## src/rtl/i2c_master_byte_ctrl_pkg.sv

```systemverilog
// Shared types for the byte-level I2C master sequencer: byte commands,
// phy bit commands and the sequencer state encoding.
package i2c_master_byte_ctrl_pkg;

    typedef enum logic [1:0] {
        B_START = 2'd0,
        B_STOP  = 2'd1,
        B_WRITE = 2'd2,
        B_READ  = 2'd3
    } byte_cmd_t;

    typedef enum logic [2:0] {
        PHY_NOP   = 3'd0,
        PHY_START = 3'd1,
        PHY_STOP  = 3'd2,
        PHY_WRITE = 3'd3,
        PHY_READ  = 3'd4
    } phy_cmd_t;

    typedef enum logic [3:0] {
        S_IDLE,
        S_BUS_WAIT,
        S_START,
        S_WR_BIT,
        S_WR_ACK,
        S_RD_BIT,
        S_RD_ACK,
        S_STOP,
        S_ABORT,
        S_RSP
    } state_t;

endpackage

```

## src/rtl/i2c_master_byte_ctrl_if.sv

```systemverilog
// Byte-command handshake plus phy bit-command bundle for i2c_master_byte_ctrl.
// slave = the sequencer's view, master = the user/phy side.
interface i2c_master_byte_ctrl_if
    import i2c_master_byte_ctrl_pkg::*;
#(
    parameter int unsigned BYTE_W = 8
);

    logic              cmd_valid_i;
    logic              cmd_ready_o;
    byte_cmd_t         cmd_i;
    logic [BYTE_W-1:0] wr_data_i;
    logic              mst_nack_i;
    logic              rsp_valid_o;
    logic [BYTE_W-1:0] rd_data_o;
    logic              slv_nack_o;
    logic              arb_lost_o;
    logic              err_o;
    phy_cmd_t          phy_cmd_o;
    logic              phy_data_o;
    logic              phy_data_i;
    logic              phy_cmd_done_i;
    logic              phy_arb_lost_i;
    logic              phy_bus_busy_i;

    modport slave (
        input  cmd_valid_i, cmd_i, wr_data_i, mst_nack_i,
        input  phy_data_i, phy_cmd_done_i, phy_arb_lost_i, phy_bus_busy_i,
        output cmd_ready_o, rsp_valid_o, rd_data_o, slv_nack_o, arb_lost_o, err_o,
        output phy_cmd_o, phy_data_o
    );

    modport master (
        output cmd_valid_i, cmd_i, wr_data_i, mst_nack_i,
        output phy_data_i, phy_cmd_done_i, phy_arb_lost_i, phy_bus_busy_i,
        input  cmd_ready_o, rsp_valid_o, rd_data_o, slv_nack_o, arb_lost_o, err_o,
        input  phy_cmd_o, phy_data_o
    );

endinterface

```

## src/rtl/i2c_master_byte_ctrl.sv

```systemverilog
// Byte-level I2C master sequencer: turns START/STOP/WRITE/READ byte commands into
// phy bit commands. Optional macro I2C_BYTE_CTRL_NACK_STOP_EN: auto-STOP after write NACK.
module i2c_master_byte_ctrl
    import i2c_master_byte_ctrl_pkg::*;
#(
    parameter int unsigned BYTE_W       = 8,
    parameter int unsigned BUS_FREE_CYC = 130
) (
    input  logic                   clk_i,
    input  logic                   rst_n_i,
    i2c_master_byte_ctrl_if.slave  bus
);

    localparam int unsigned CNT_W = $clog2(BYTE_W);
    localparam int unsigned BF_W  = $clog2(BUS_FREE_CYC + 1);

    state_t            state_q, state_d;
    logic              owned_q, owned_d;
    logic [CNT_W-1:0]  cnt_q, cnt_d;
    logic [BF_W-1:0]   bus_cnt_q, bus_cnt_d;
    logic [BYTE_W-1:0] wr_data_q, wr_data_d;
    logic [BYTE_W-1:0] shift_q, shift_d;
    logic              mst_nack_q, mst_nack_d;
    phy_cmd_t          phy_cmd_q, phy_cmd_d;
    logic              phy_data_q, phy_data_d;
    logic              rsp_valid_q, rsp_valid_d;
    logic [BYTE_W-1:0] rd_data_q, rd_data_d;
    logic              slv_nack_q, slv_nack_d;
    logic              arb_lost_q, arb_lost_d;
    logic              err_q, err_d;
`ifdef I2C_BYTE_CTRL_NACK_STOP_EN
    logic              nack_stop_q, nack_stop_d;
`endif

    logic             done;
    logic             cnt_zero;
    logic             bus_free_done;
    logic             arb_hit;
    logic [CNT_W-1:0] cnt_m1;

    assign done          = bus.phy_cmd_done_i;
    assign cnt_zero      = (cnt_q == '0);
    assign cnt_m1        = cnt_q - CNT_W'(1);
    assign bus_free_done = (bus_cnt_q == BF_W'(BUS_FREE_CYC - 1));

    // Arbitration only matters while we are actually driving the bus.
    always_comb begin
        arb_hit = 1'b0;
        if (bus.phy_arb_lost_i) begin
            unique case (state_q)
                S_START, S_WR_BIT, S_WR_ACK, S_RD_BIT, S_RD_ACK, S_STOP: arb_hit = 1'b1;
                default: arb_hit = 1'b0;
            endcase
        end
    end

    always_ff @(posedge clk_i or negedge rst_n_i) begin
        if (!rst_n_i) begin
            state_q     <= S_IDLE;
            owned_q     <= 1'b0;
            cnt_q       <= '0;
            bus_cnt_q   <= '0;
            wr_data_q   <= '0;
            shift_q     <= '0;
            mst_nack_q  <= 1'b0;
            phy_cmd_q   <= PHY_NOP;
            phy_data_q  <= 1'b1;
            rsp_valid_q <= 1'b0;
            rd_data_q   <= '0;
            slv_nack_q  <= 1'b0;
            arb_lost_q  <= 1'b0;
            err_q       <= 1'b0;
`ifdef I2C_BYTE_CTRL_NACK_STOP_EN
            nack_stop_q <= 1'b0;
`endif
        end else begin
            state_q     <= state_d;
            owned_q     <= owned_d;
            cnt_q       <= cnt_d;
            bus_cnt_q   <= bus_cnt_d;
            wr_data_q   <= wr_data_d;
            shift_q     <= shift_d;
            mst_nack_q  <= mst_nack_d;
            phy_cmd_q   <= phy_cmd_d;
            phy_data_q  <= phy_data_d;
            rsp_valid_q <= rsp_valid_d;
            rd_data_q   <= rd_data_d;
            slv_nack_q  <= slv_nack_d;
            arb_lost_q  <= arb_lost_d;
            err_q       <= err_d;
`ifdef I2C_BYTE_CTRL_NACK_STOP_EN
            nack_stop_q <= nack_stop_d;
`endif
        end
    end

    always_comb begin
        state_d = state_q;
        unique case (state_q)
            S_IDLE: begin
                if (bus.cmd_valid_i) begin
                    if (bus.cmd_i == B_START) begin
                        state_d = owned_q ? S_START : S_BUS_WAIT;
                    end else if (!owned_q) begin
                        state_d = S_RSP;
                    end else if (bus.cmd_i == B_STOP) begin
                        state_d = S_STOP;
                    end else if (bus.cmd_i == B_WRITE) begin
                        state_d = S_WR_BIT;
                    end else begin
                        state_d = S_RD_BIT;
                    end
                end
            end
            S_BUS_WAIT: if (!bus.phy_bus_busy_i && bus_free_done) state_d = S_START;
            S_START:    if (done) state_d = S_RSP;
            S_WR_BIT:   if (done && cnt_zero) state_d = S_WR_ACK;
            S_WR_ACK: begin
                if (done) begin
`ifdef I2C_BYTE_CTRL_NACK_STOP_EN
                    state_d = bus.phy_data_i ? S_STOP : S_RSP;
`else
                    state_d = S_RSP;
`endif
                end
            end
            S_RD_BIT:   if (done && cnt_zero) state_d = S_RD_ACK;
            S_RD_ACK:   if (done) state_d = S_RSP;
            S_STOP:     if (done) state_d = S_RSP;
            S_ABORT:    if (done || phy_cmd_q == PHY_NOP) state_d = S_RSP;
            S_RSP:      state_d = S_IDLE;
            default:    state_d = S_IDLE;
        endcase
        if (arb_hit) state_d = S_ABORT;
    end

    always_comb begin
        owned_d     = owned_q;
        cnt_d       = cnt_q;
        bus_cnt_d   = bus_cnt_q;
        wr_data_d   = wr_data_q;
        shift_d     = shift_q;
        mst_nack_d  = mst_nack_q;
        phy_cmd_d   = phy_cmd_q;
        phy_data_d  = phy_data_q;
        rd_data_d   = rd_data_q;
        slv_nack_d  = slv_nack_q;
        arb_lost_d  = arb_lost_q;
        err_d       = err_q;
        rsp_valid_d = (state_d == S_RSP);
`ifdef I2C_BYTE_CTRL_NACK_STOP_EN
        nack_stop_d = nack_stop_q;
`endif
        // On arbitration loss the in-flight bit stays on the phy until its done;
        // a coincident done means the bit is finished, so nothing further is issued.
        if (arb_hit) begin
            if (done) begin
                phy_cmd_d  = PHY_NOP;
                phy_data_d = 1'b1;
            end
        end else begin
            unique case (state_q)
                S_IDLE: begin
                    if (bus.cmd_valid_i) begin
                        wr_data_d  = bus.wr_data_i;
                        mst_nack_d = bus.mst_nack_i;
                        arb_lost_d = 1'b0;
                        err_d      = (state_d == S_RSP);
                        cnt_d      = CNT_W'(BYTE_W - 1);
                        bus_cnt_d  = '0;
`ifdef I2C_BYTE_CTRL_NACK_STOP_EN
                        nack_stop_d = 1'b0;
`endif
                        unique case (state_d)
                            S_START:  phy_cmd_d = PHY_START;
                            S_STOP:   phy_cmd_d = PHY_STOP;
                            S_WR_BIT: begin
                                phy_cmd_d  = PHY_WRITE;
                                phy_data_d = bus.wr_data_i[BYTE_W-1];
                            end
                            S_RD_BIT: begin
                                phy_cmd_d  = PHY_READ;
                                phy_data_d = 1'b1;
                            end
                            default: ;
                        endcase
                    end
                end
                S_BUS_WAIT: begin
                    if (bus.phy_bus_busy_i) begin
                        bus_cnt_d = '0;
                    end else if (state_d == S_START) begin
                        phy_cmd_d = PHY_START;
                    end else begin
                        bus_cnt_d = bus_cnt_q + BF_W'(1);
                    end
                end
                S_START: begin
                    if (done) begin
                        owned_d   = 1'b1;
                        phy_cmd_d = PHY_NOP;
                    end
                end
                S_WR_BIT: begin
                    if (done) begin
                        if (cnt_zero) begin
                            phy_cmd_d  = PHY_READ;
                            phy_data_d = 1'b1;
                        end else begin
                            cnt_d      = cnt_m1;
                            phy_data_d = wr_data_q[cnt_m1];
                        end
                    end
                end
                S_WR_ACK: begin
                    if (done) begin
                        phy_data_d = 1'b1;
                        if (state_d == S_STOP) begin
                            phy_cmd_d = PHY_STOP;
`ifdef I2C_BYTE_CTRL_NACK_STOP_EN
                            nack_stop_d = 1'b1;
`endif
                        end else begin
                            phy_cmd_d  = PHY_NOP;
                            slv_nack_d = bus.phy_data_i;
                        end
                    end
                end
                S_RD_BIT: begin
                    if (done) begin
                        shift_d = {shift_q[BYTE_W-2:0], bus.phy_data_i};
                        if (cnt_zero) begin
                            phy_cmd_d  = PHY_WRITE;
                            phy_data_d = mst_nack_q;
                        end else begin
                            cnt_d = cnt_m1;
                        end
                    end
                end
                S_RD_ACK: begin
                    if (done) begin
                        rd_data_d  = shift_q;
                        phy_cmd_d  = PHY_NOP;
                        phy_data_d = 1'b1;
                    end
                end
                S_STOP: begin
                    if (done) begin
                        owned_d   = 1'b0;
                        phy_cmd_d = PHY_NOP;
`ifdef I2C_BYTE_CTRL_NACK_STOP_EN
                        if (nack_stop_q) slv_nack_d = 1'b1;
`endif
                    end
                end
                S_ABORT: begin
                    if (state_d == S_RSP) begin
                        owned_d    = 1'b0;
                        arb_lost_d = 1'b1;
                        phy_cmd_d  = PHY_NOP;
                        phy_data_d = 1'b1;
                    end
                end
                default: ;
            endcase
        end
    end

    assign bus.cmd_ready_o = (state_q == S_IDLE);
    assign bus.rsp_valid_o = rsp_valid_q;
    assign bus.rd_data_o   = rd_data_q;
    assign bus.slv_nack_o  = slv_nack_q;
    assign bus.arb_lost_o  = arb_lost_q;
    assign bus.err_o       = err_q;
    assign bus.phy_cmd_o   = phy_cmd_q;
    assign bus.phy_data_o  = phy_data_q;

endmodule
```

## src/flat_wrapper.sv

```systemverilog
// flat-port wrapper written by rule: the top's interface ports become plain ports
module i2c_master_byte_ctrl_flat import i2c_master_byte_ctrl_pkg::*;
#(
    parameter int unsigned BYTE_W       = 8,
    parameter int unsigned BUS_FREE_CYC = 130
)
  (clk_i, rst_n_i, bus_cmd_valid_i, bus_cmd_i, bus_wr_data_i, bus_mst_nack_i, bus_phy_data_i, bus_phy_cmd_done_i, bus_phy_arb_lost_i, bus_phy_bus_busy_i, bus_cmd_ready_o, bus_rsp_valid_o, bus_rd_data_o, bus_slv_nack_o, bus_arb_lost_o, bus_err_o, bus_phy_cmd_o, bus_phy_data_o);
  i2c_master_byte_ctrl_if #(.BYTE_W(BYTE_W)) bus_i ();
  input  logic clk_i;
  input  logic rst_n_i;
  input wire logic [$bits(bus_i.cmd_valid_i)-1:0] bus_cmd_valid_i;
  input wire logic [$bits(bus_i.cmd_i)-1:0] bus_cmd_i;
  input wire logic [$bits(bus_i.wr_data_i)-1:0] bus_wr_data_i;
  input wire logic [$bits(bus_i.mst_nack_i)-1:0] bus_mst_nack_i;
  input wire logic [$bits(bus_i.phy_data_i)-1:0] bus_phy_data_i;
  input wire logic [$bits(bus_i.phy_cmd_done_i)-1:0] bus_phy_cmd_done_i;
  input wire logic [$bits(bus_i.phy_arb_lost_i)-1:0] bus_phy_arb_lost_i;
  input wire logic [$bits(bus_i.phy_bus_busy_i)-1:0] bus_phy_bus_busy_i;
  output wire logic [$bits(bus_i.cmd_ready_o)-1:0] bus_cmd_ready_o;
  output wire logic [$bits(bus_i.rsp_valid_o)-1:0] bus_rsp_valid_o;
  output wire logic [$bits(bus_i.rd_data_o)-1:0] bus_rd_data_o;
  output wire logic [$bits(bus_i.slv_nack_o)-1:0] bus_slv_nack_o;
  output wire logic [$bits(bus_i.arb_lost_o)-1:0] bus_arb_lost_o;
  output wire logic [$bits(bus_i.err_o)-1:0] bus_err_o;
  output wire logic [$bits(bus_i.phy_cmd_o)-1:0] bus_phy_cmd_o;
  output wire logic [$bits(bus_i.phy_data_o)-1:0] bus_phy_data_o;
  assign bus_i.cmd_valid_i = bus_cmd_valid_i;
  assign bus_i.cmd_i = bus_cmd_i;
  assign bus_i.wr_data_i = bus_wr_data_i;
  assign bus_i.mst_nack_i = bus_mst_nack_i;
  assign bus_i.phy_data_i = bus_phy_data_i;
  assign bus_i.phy_cmd_done_i = bus_phy_cmd_done_i;
  assign bus_i.phy_arb_lost_i = bus_phy_arb_lost_i;
  assign bus_i.phy_bus_busy_i = bus_phy_bus_busy_i;
  assign bus_cmd_ready_o = bus_i.cmd_ready_o;
  assign bus_rsp_valid_o = bus_i.rsp_valid_o;
  assign bus_rd_data_o = bus_i.rd_data_o;
  assign bus_slv_nack_o = bus_i.slv_nack_o;
  assign bus_arb_lost_o = bus_i.arb_lost_o;
  assign bus_err_o = bus_i.err_o;
  assign bus_phy_cmd_o = bus_i.phy_cmd_o;
  assign bus_phy_data_o = bus_i.phy_data_o;
  i2c_master_byte_ctrl #(.BYTE_W(BYTE_W), .BUS_FREE_CYC(BUS_FREE_CYC)) u_core (.clk_i(clk_i), .rst_n_i(rst_n_i), .bus(bus_i));
endmodule
```

## config.mk

```make
export PLATFORM = asap7
export DESIGN_NAME = i2c_master_byte_ctrl_flat
export DESIGN_NICKNAME = d
export VERILOG_FILES = /design/src/rtl/i2c_master_byte_ctrl_pkg.sv /design/src/rtl/i2c_master_byte_ctrl_if.sv /design/src/rtl/i2c_master_byte_ctrl.sv /design/src/flat_wrapper.sv
export SDC_FILE = /design/constraint.sdc
export NUM_CORES = 1
export LEC_CHECK = 0
export BUFFER_PORTS_ARGS = -buffer_cell BUFx2_ASAP7_75t_R
export CORE_ASPECT_RATIO = 0.75
export CORE_MARGIN = 1.2
export CORE_UTILIZATION = 30
export CORNER = TC
export DETAILED_ROUTE_END_ITERATION = 6
export GPL_ROUTABILITY_DRIVEN = 1
export GPL_TIMING_DRIVEN = 0
export SYNTH_ARGS = -nofsm -noshare
export SYNTH_HDL_FRONTEND = slang
export SYNTH_SLANG_ARGS = --single-unit
```

## constraint.sdc

```tcl
# times in ps, capacitances in fF
create_clock -name clk_i -period 700 [get_ports clk_i]
set_input_delay 70 -clock clk_i [delete_from_list [all_inputs] [get_ports clk_i]]
set_output_delay 70 -clock clk_i [all_outputs]
set_load 5 [all_outputs]
```

**Yosys cells after proc, flatten, opt, wreduce, memory -nomap -nowiden**

Index checks and enable logic that the tools add are counted.

- Bits in registers: 49
- Input bits: 18
- Output and inout bits: 17

- Bitwise gates (word level): 2
- Multiplexer cells: 55
- Equality and inequality tests: 34
- Add/subtract/negate cells: 2
- Magnitude comparators: 1
- Reductions and logical operators: 29

Operator list:

| cell | number |
|---|---|
| $mux 3 | 15 |
| $mux 4 | 10 |
| $eq 4x3->1 const B | 6 |
| $mux 8 | 3 |
| $pmux 4 s6 | 1 |
| $pmux 3 s7 | 1 |
| $eq 4x2->1 const B | 4 |
| $pmux 8 s2 | 1 |
| $mux 1 | 15 |
| $ne 3x2->1 const B | 5 |
| $ne 3x1->1 const B | 4 |
| $pmux 3 s4 | 1 |
| $reduce_and 4->1 | 3 |
| $reduce_and 11->1 | 1 |
| $reduce_and 5->1 | 2 |
| $reduce_and 3->1 | 3 |
| $add 8x1->8 const B | 1 |
| $eq 4x4->1 const B | 2 |
| $eq 8x8->1 const B | 1 |
| $ne 2x2->1 const B | 4 |
| $reduce_bool 8->1 | 1 |
| $reduce_and 7->1 | 1 |
| $logic_not 3->1 | 2 |
| $ne 6x1->1 const B | 1 |
| 27 further kinds | 35 |

**Depth between registers and ports, before layout**

- Word-level depth: 13
- Depth in mapped cells: 10
- Mapped depth without buffers: 9

**Worst setup path before layout**

OpenSTA, ideal clock, no wires.

- Kind: reg2reg
- Start point: reg u_core.state_q[2]
- End point: reg u_core.phy_cmd_q[0] (netlist: u_core.bus.phy_cmd_o[0])
- Data arrival time: 326.4 ps
- Cell stages (with the launch flop): 9
- Path slack: 352.0 ps
- Required time: 678.4 ps
- Path through: DFFASRHQNx1 BUFx2 XNOR2x1 OR4x1 NAND3x1 OR3x1 AO211x2 AND4x1 AO32x2

- Cells in the longest elaborated chain, start to end: 10
- Elaborated cells between the ends (all ways): 43
- Those cells by class: eq/ne: 23; mux: 14; reduce/logical: 6

RTL lines:

| item | RTL line | source |
|---|---|---|
| start: declaration | i2c_master_byte_ctrl.sv:17 | `state_t state_q, state_d;` |
| start signal: assignment | i2c_master_byte_ctrl.sv:77 | `state_q <= state_d;` |
| $eq 4x2->1 / $eq 4x3->1 (equally long branches) | i2c_master_byte_ctrl.sv:50, i2c_master_byte_ctrl.sv:99, i2c_master_byte_ctrl.sv:162 |  |
| $reduce_or 6->1 | i2c_master_byte_ctrl.sv:50 | `unique case (state_q)` |
| $mux 1 | i2c_master_byte_ctrl.sv:50 |  |
| $mux 1 | i2c_master_byte_ctrl.sv:49 | `if (bus.phy_arb_lost_i) begin` |
| $mux 4 | i2c_master_byte_ctrl.sv:134 | `if (arb_hit) state_d = S_ABORT;` |
| $eq 4x3->1 (tied with other cells) | i2c_master_byte_ctrl.sv:174 | `unique case (state_d)` |
| $pmux 3 s4 | i2c_master_byte_ctrl.sv:174 |  |
| $mux 3 | i2c_master_byte_ctrl.sv:164 | `if (bus.cmd_valid_i) begin` |
| $pmux 3 s7 | i2c_master_byte_ctrl.sv:162 | `unique case (state_q)` |
| $mux 3 | i2c_master_byte_ctrl.sv:156 | `if (arb_hit) begin` |
| end signal: assignment | i2c_master_byte_ctrl.sv:84 | `phy_cmd_q <= phy_cmd_d;` |
| end: declaration | i2c_master_byte_ctrl.sv:24 | `phy_cmd_t phy_cmd_q, phy_cmd_d;` |

Several ways; a longest one is shown, not always the timed one. The select of a mux whose other input is x is not followed.
A chain may end at the register's enable or synchronous reset.

**Worst setup path after layout**

Ends and elaborated chain as after synthesis.

==> run summary <==
========================================================================================================
Delay of the slowest critical-path stage                                                           87 ps
Total grt overflow                                                                                     0
Worst clock skew                                                                                4.028 ps
Series of cell instances along the critical path                                            BUFx2 > XNOR2x1 > OR4x1 > NAND3x1 > OR3x1 > AO211x2 > AND4x1 > AO32x2
Detail-routed via count per cell                                                                   6.587
Leakage power total                                                                             39.12 nW
CP Capture Type                                                                                 register
Synth-to-Final Area Change                                                                        17.31%
Initial DRT Pass Iterations                                                                            4
Starting Density                                                                                  0.3070
Maximum number of pins on one net before global-route repair                                          49
Fraction of the yosys area taken by sequential cells                                              0.4180
Number of levels the H-tree was split into                                                             2
Number of flip-flops and latches in the synthesized netlist                                           48
Max-slew violation total from the final report                                                         0
Die Width                                                                                       16.31 µm
Min-Delay Startpoint                                                                        bus_wr_data_i[4]
Number of antenna cells inserted                                                                       0
Vias                                                                                                3155
Remaining design rule violation count                                                                  0
Area of the mapped netlist                                                                     43.54 µm²
Fmax                                                                                            2593 MHz
Via count of the first global-routing pass                                                          2933
Synthesized-area fraction occupied by adder cells                                               0.003014
Share of post-route cells with drive strength above 1                                             0.3797
Per-instance average area after synthesis                                                     0.1386 µm²
Multi-input gate area                                                                          22.23 µm²
Worst Tran Pin Value                                                                            216.2 ps
Endpoint arrival time on the critical path                                                        431 ps
Sinks on Clock Net                                                                                    48
Wire length reported by the detailed router                                                       894 µm
Post-CTS clock slew at the launch and capture registers of the worst setup and hold paths          30 ps
Rel. slew slack                                                                                   0.3243
Post-synth top area cell                                                                     DFFASRHQNx1
Pwr dens                                                                                     7426 nW/µm²
Post-DP HPWL                                                                                    681.5 µm
Storage element area                                                                           18.20 µm²
Routed wirelength normalized by instance count                                                  1.866 µm
CP max-delay cell                                                                            DFFASRHQNx1
DIE HEIGHT                                                                                      12.83 µm
Max VDD drop                                                                                     1814 µV
Area share of the largest cell type after synthesis                                               0.4180
Top cells by area, synth                                                                    DFFASRHQNx1 (42%), AND2x2 (6.2%), OA21x2 (5.2%)
Share of synthesized cell area in and, or, nand and nor gates                                     0.2753
GRT Overall Usage                                                                                0.05335
Element type at the critical path start                                                         register
Async set-or-reset flop fraction in the synthesized netlist                                        1.000
Core box area                                                                                  141.8 µm²
Number of DRC markers after the initial detailed-route iteration                                      96
Timing startpoint of the critical path                                                      u_core.state_q[2]
Max-capacitance violation count                                                                        0
Setup violators final                                                                                  0
Combinational family with the most area after synthesis                                     simple AND/OR/NAND/NOR gates
Number of placement rows                                                                              38
Post-cts hold buffer count                                                                             0
Root buf cell                                                                                      BUFx4
Fraction of synthesized cell area in xor and xnor cells                                          0.01875
Required time of the critical path                                                                746 ps
Die area                                                                                       209.3 µm²
Post-Synthesis Cells                                                                                 314
Post-cts gate resize count                                                                             0
Filler cell count in the final layout                                                                698
IO Pins                                                                                               35
Clock insertion delay at the later pin of the skew report                                          59 ps
Worst-path fanout max                                                                                 10
Status                                                                                      finished clean
Type of the tightest min-delay check                                                        primary input to register
Final weighted congestion in routability-driven placement                                         0.5699
Total clock buffers created by CTS                                                                     5
Count of buffers from port buffering                                                                  34
Unrepaired setup endpoints after global routing                                                    false
Crit Path Category                                                                          register to register
Global-route wire length before repair                                                           1447 µm
Final critical delay including setup and external delays                                        385.6 ps
Reg2Reg Launch Point                                                                        u_core.state_q[2]
Most common flop cell mapped by yosys                                                        DFFASRHQNx1
Final-layout setup total negative slack                                                             0 ps
Total power                                                                                  0.0003793 W
Clock tree buffer depth                                                                                2
Post-CTS Setup Repair Bufs                                                                             0
Final Hold Viols                                                                                       0
Synthesized-area fraction occupied by ao, oa, aoi and oai cells                                   0.2137
Count of distinct cell types in the synthesized netlist                                               46
Period utilisation layout                                                                         0.5509
Synth warn                                                                                             1
Net count reported at finish                                                                         420
TritonCTS clock tree                                                                                done
Final antenna-violating net count                                                                      0
========================================================================================================
==> metal layers <==
metal  vias up  routed length (µm)  global-route usage
M2        1712                 404              0.1406
M6           0                   0                   0
M5           2                  21             0.01143
M7           -                   0                   0
M3         206                 369             0.09185
M1        1205                   -                   -
M4          30                  98             0.01904
==> cells by family after synthesis <==
group	Yosys count
compound gates	79
xor+xnor	5
fa+ha+maj	1
buf+inv	55
flops	48
other cells	1
simple gates	125
==> layout make-up <==
cell class	count	share of cell area
Tie cell	48	0.04111
Buffer	17	0.02655
Clock inverter	3	0.005424
Sequential cell	48	0.3563
Timing Repair Buffer	34	0.04853
Multi-Input combinational cell	210	0.4353
Inverter	38	0.03340
Clock buffer	5	0.009991
Tap cell	76	0.04339
==> report_power, final <==
part | total, W | switching, W | internal, W | leakage (nW)
registers | 0.000111 | 0.0000155 | 0.0000959 | 8.00
clock network | 0.0000442 | 0.0000288 | 0.0000155 | 0.929
logic | 0.000224 | 0.000119 | 0.000104 | 30.2
==> state kept, by name, indices dropped and copies added, names as in the netlist <==
| signal | flops |
|---|---|
| u_core.bus.rd_data_o | 8 |
| u_core.bus_cnt_q | 8 |
| u_core.shift_q | 8 |
| u_core.wr_data_q | 7 |
| u_core.state_q | 4 |
| u_core.bus.phy_cmd_o | 3 |
| u_core.cnt_q | 3 |
| u_core.bus.arb_lost_o | 1 |
| u_core.bus.err_o | 1 |
| u_core.bus.phy_data_o | 1 |
| u_core.bus.rsp_valid_o | 1 |
| u_core.bus.slv_nack_o | 1 |
| u_core.mst_nack_q | 1 |
| u_core.owned_q | 1 |
==> critical path, delay by kind of cell, from the launching register on <==
family          cells  cell delay, ps
flops               1              87
buf+inv             1              48
compound gates      2              69
simple gates        4             135
xor+xnor            1              29
==> per-stage QoR <==
| step | hold WS, ps | cell area (µm²) | setup WS [ps] | instances | utilization |
|---|---|---|---|---|---|
| 6_report | 26.78 | 51.07 | 314.4 | 479 | 0.3601 |
| 5_1_grt | 23.74 | 51.07 | 304.8 | 479 | 0.3601 |
| 3_5_place_dp | 60.69 | 50.29 | 322.5 | 471 | 0.3545 |
| 4_1_cts | 25.71 | 51.07 | 321.1 | 479 | 0.3601 |
| 3_3_place_gp | 60.25 | 50.29 | 321.0 | 471 | 0.3545 |
| 2_1_floorplan | 43.33 | 45.59 | 352.0 | 361 | - |
==> cell usage in the layout, fill, tap and decap left out, types with 3 or more instances in the layout <==
| cell | count |
|---|---|
| NAND3x1 | 3 |
| BUFx4 | 5 |
| AOI21x1 | 10 |
| INVx1 | 36 |
| AND2x2 | 31 |
| OR3x1 | 20 |
| AND3x1 | 16 |
| AND4x1 | 5 |
| NOR2x1 | 11 |
| OR2x2 | 6 |
| OA211x2 | 9 |
| OR5x1 | 3 |
| OR4x1 | 4 |
| AO21x1 | 19 |
| AO211x2 | 3 |
| DFFASRHQNx1 | 48 |
| NAND2x1 | 18 |
| TIEHIx1 | 48 |
| OA21x2 | 22 |
| BUFx2 | 49 |
==> path summary, 6_finish.rpt <==
| path | endpoint | slack, ps | cells after the start |
|---|---|---|---|
| worst min register to register | u_core.shift_q[7] | 58 | 1 |
| worst min-delay path | u_core.wr_data_q[4] | 27 | 2 |
| worst max-delay path | u_core.bus.phy_cmd_o[0] | 314 | 8 |
| max in group asynchronous | u_core.bus.phy_data_o | 567 | 1 |
| worst max register to register | u_core.bus.phy_cmd_o[0] | 314 | 8 |
| min in group asynchronous | u_core.wr_data_q[5] | 47 | 1 |
==> cell usage after synthesis, types with 2 or more instances <==
master,n
AO31x2,2
XOR2x2,2
AOI21x1,10
OA222x2,2
NOR2x1,11
AND2x2,31
OR4x1,4
INVx1,36
BUFx2,15
OR2x2,6
OR5x1,3
DFFASRHQNx1,48
NAND3x1,3
NAND2x2,2
OR3x1,20
AND3x1,16
OAI21x1,2
OA211x2,9
AND4x1,5
AO211x2,3
AO21x1,19
OA21x2,22
XNOR2x2,2
NAND2x1,18
AO32x2,2
No activity file was read; power rests on OpenSTA's default activity.
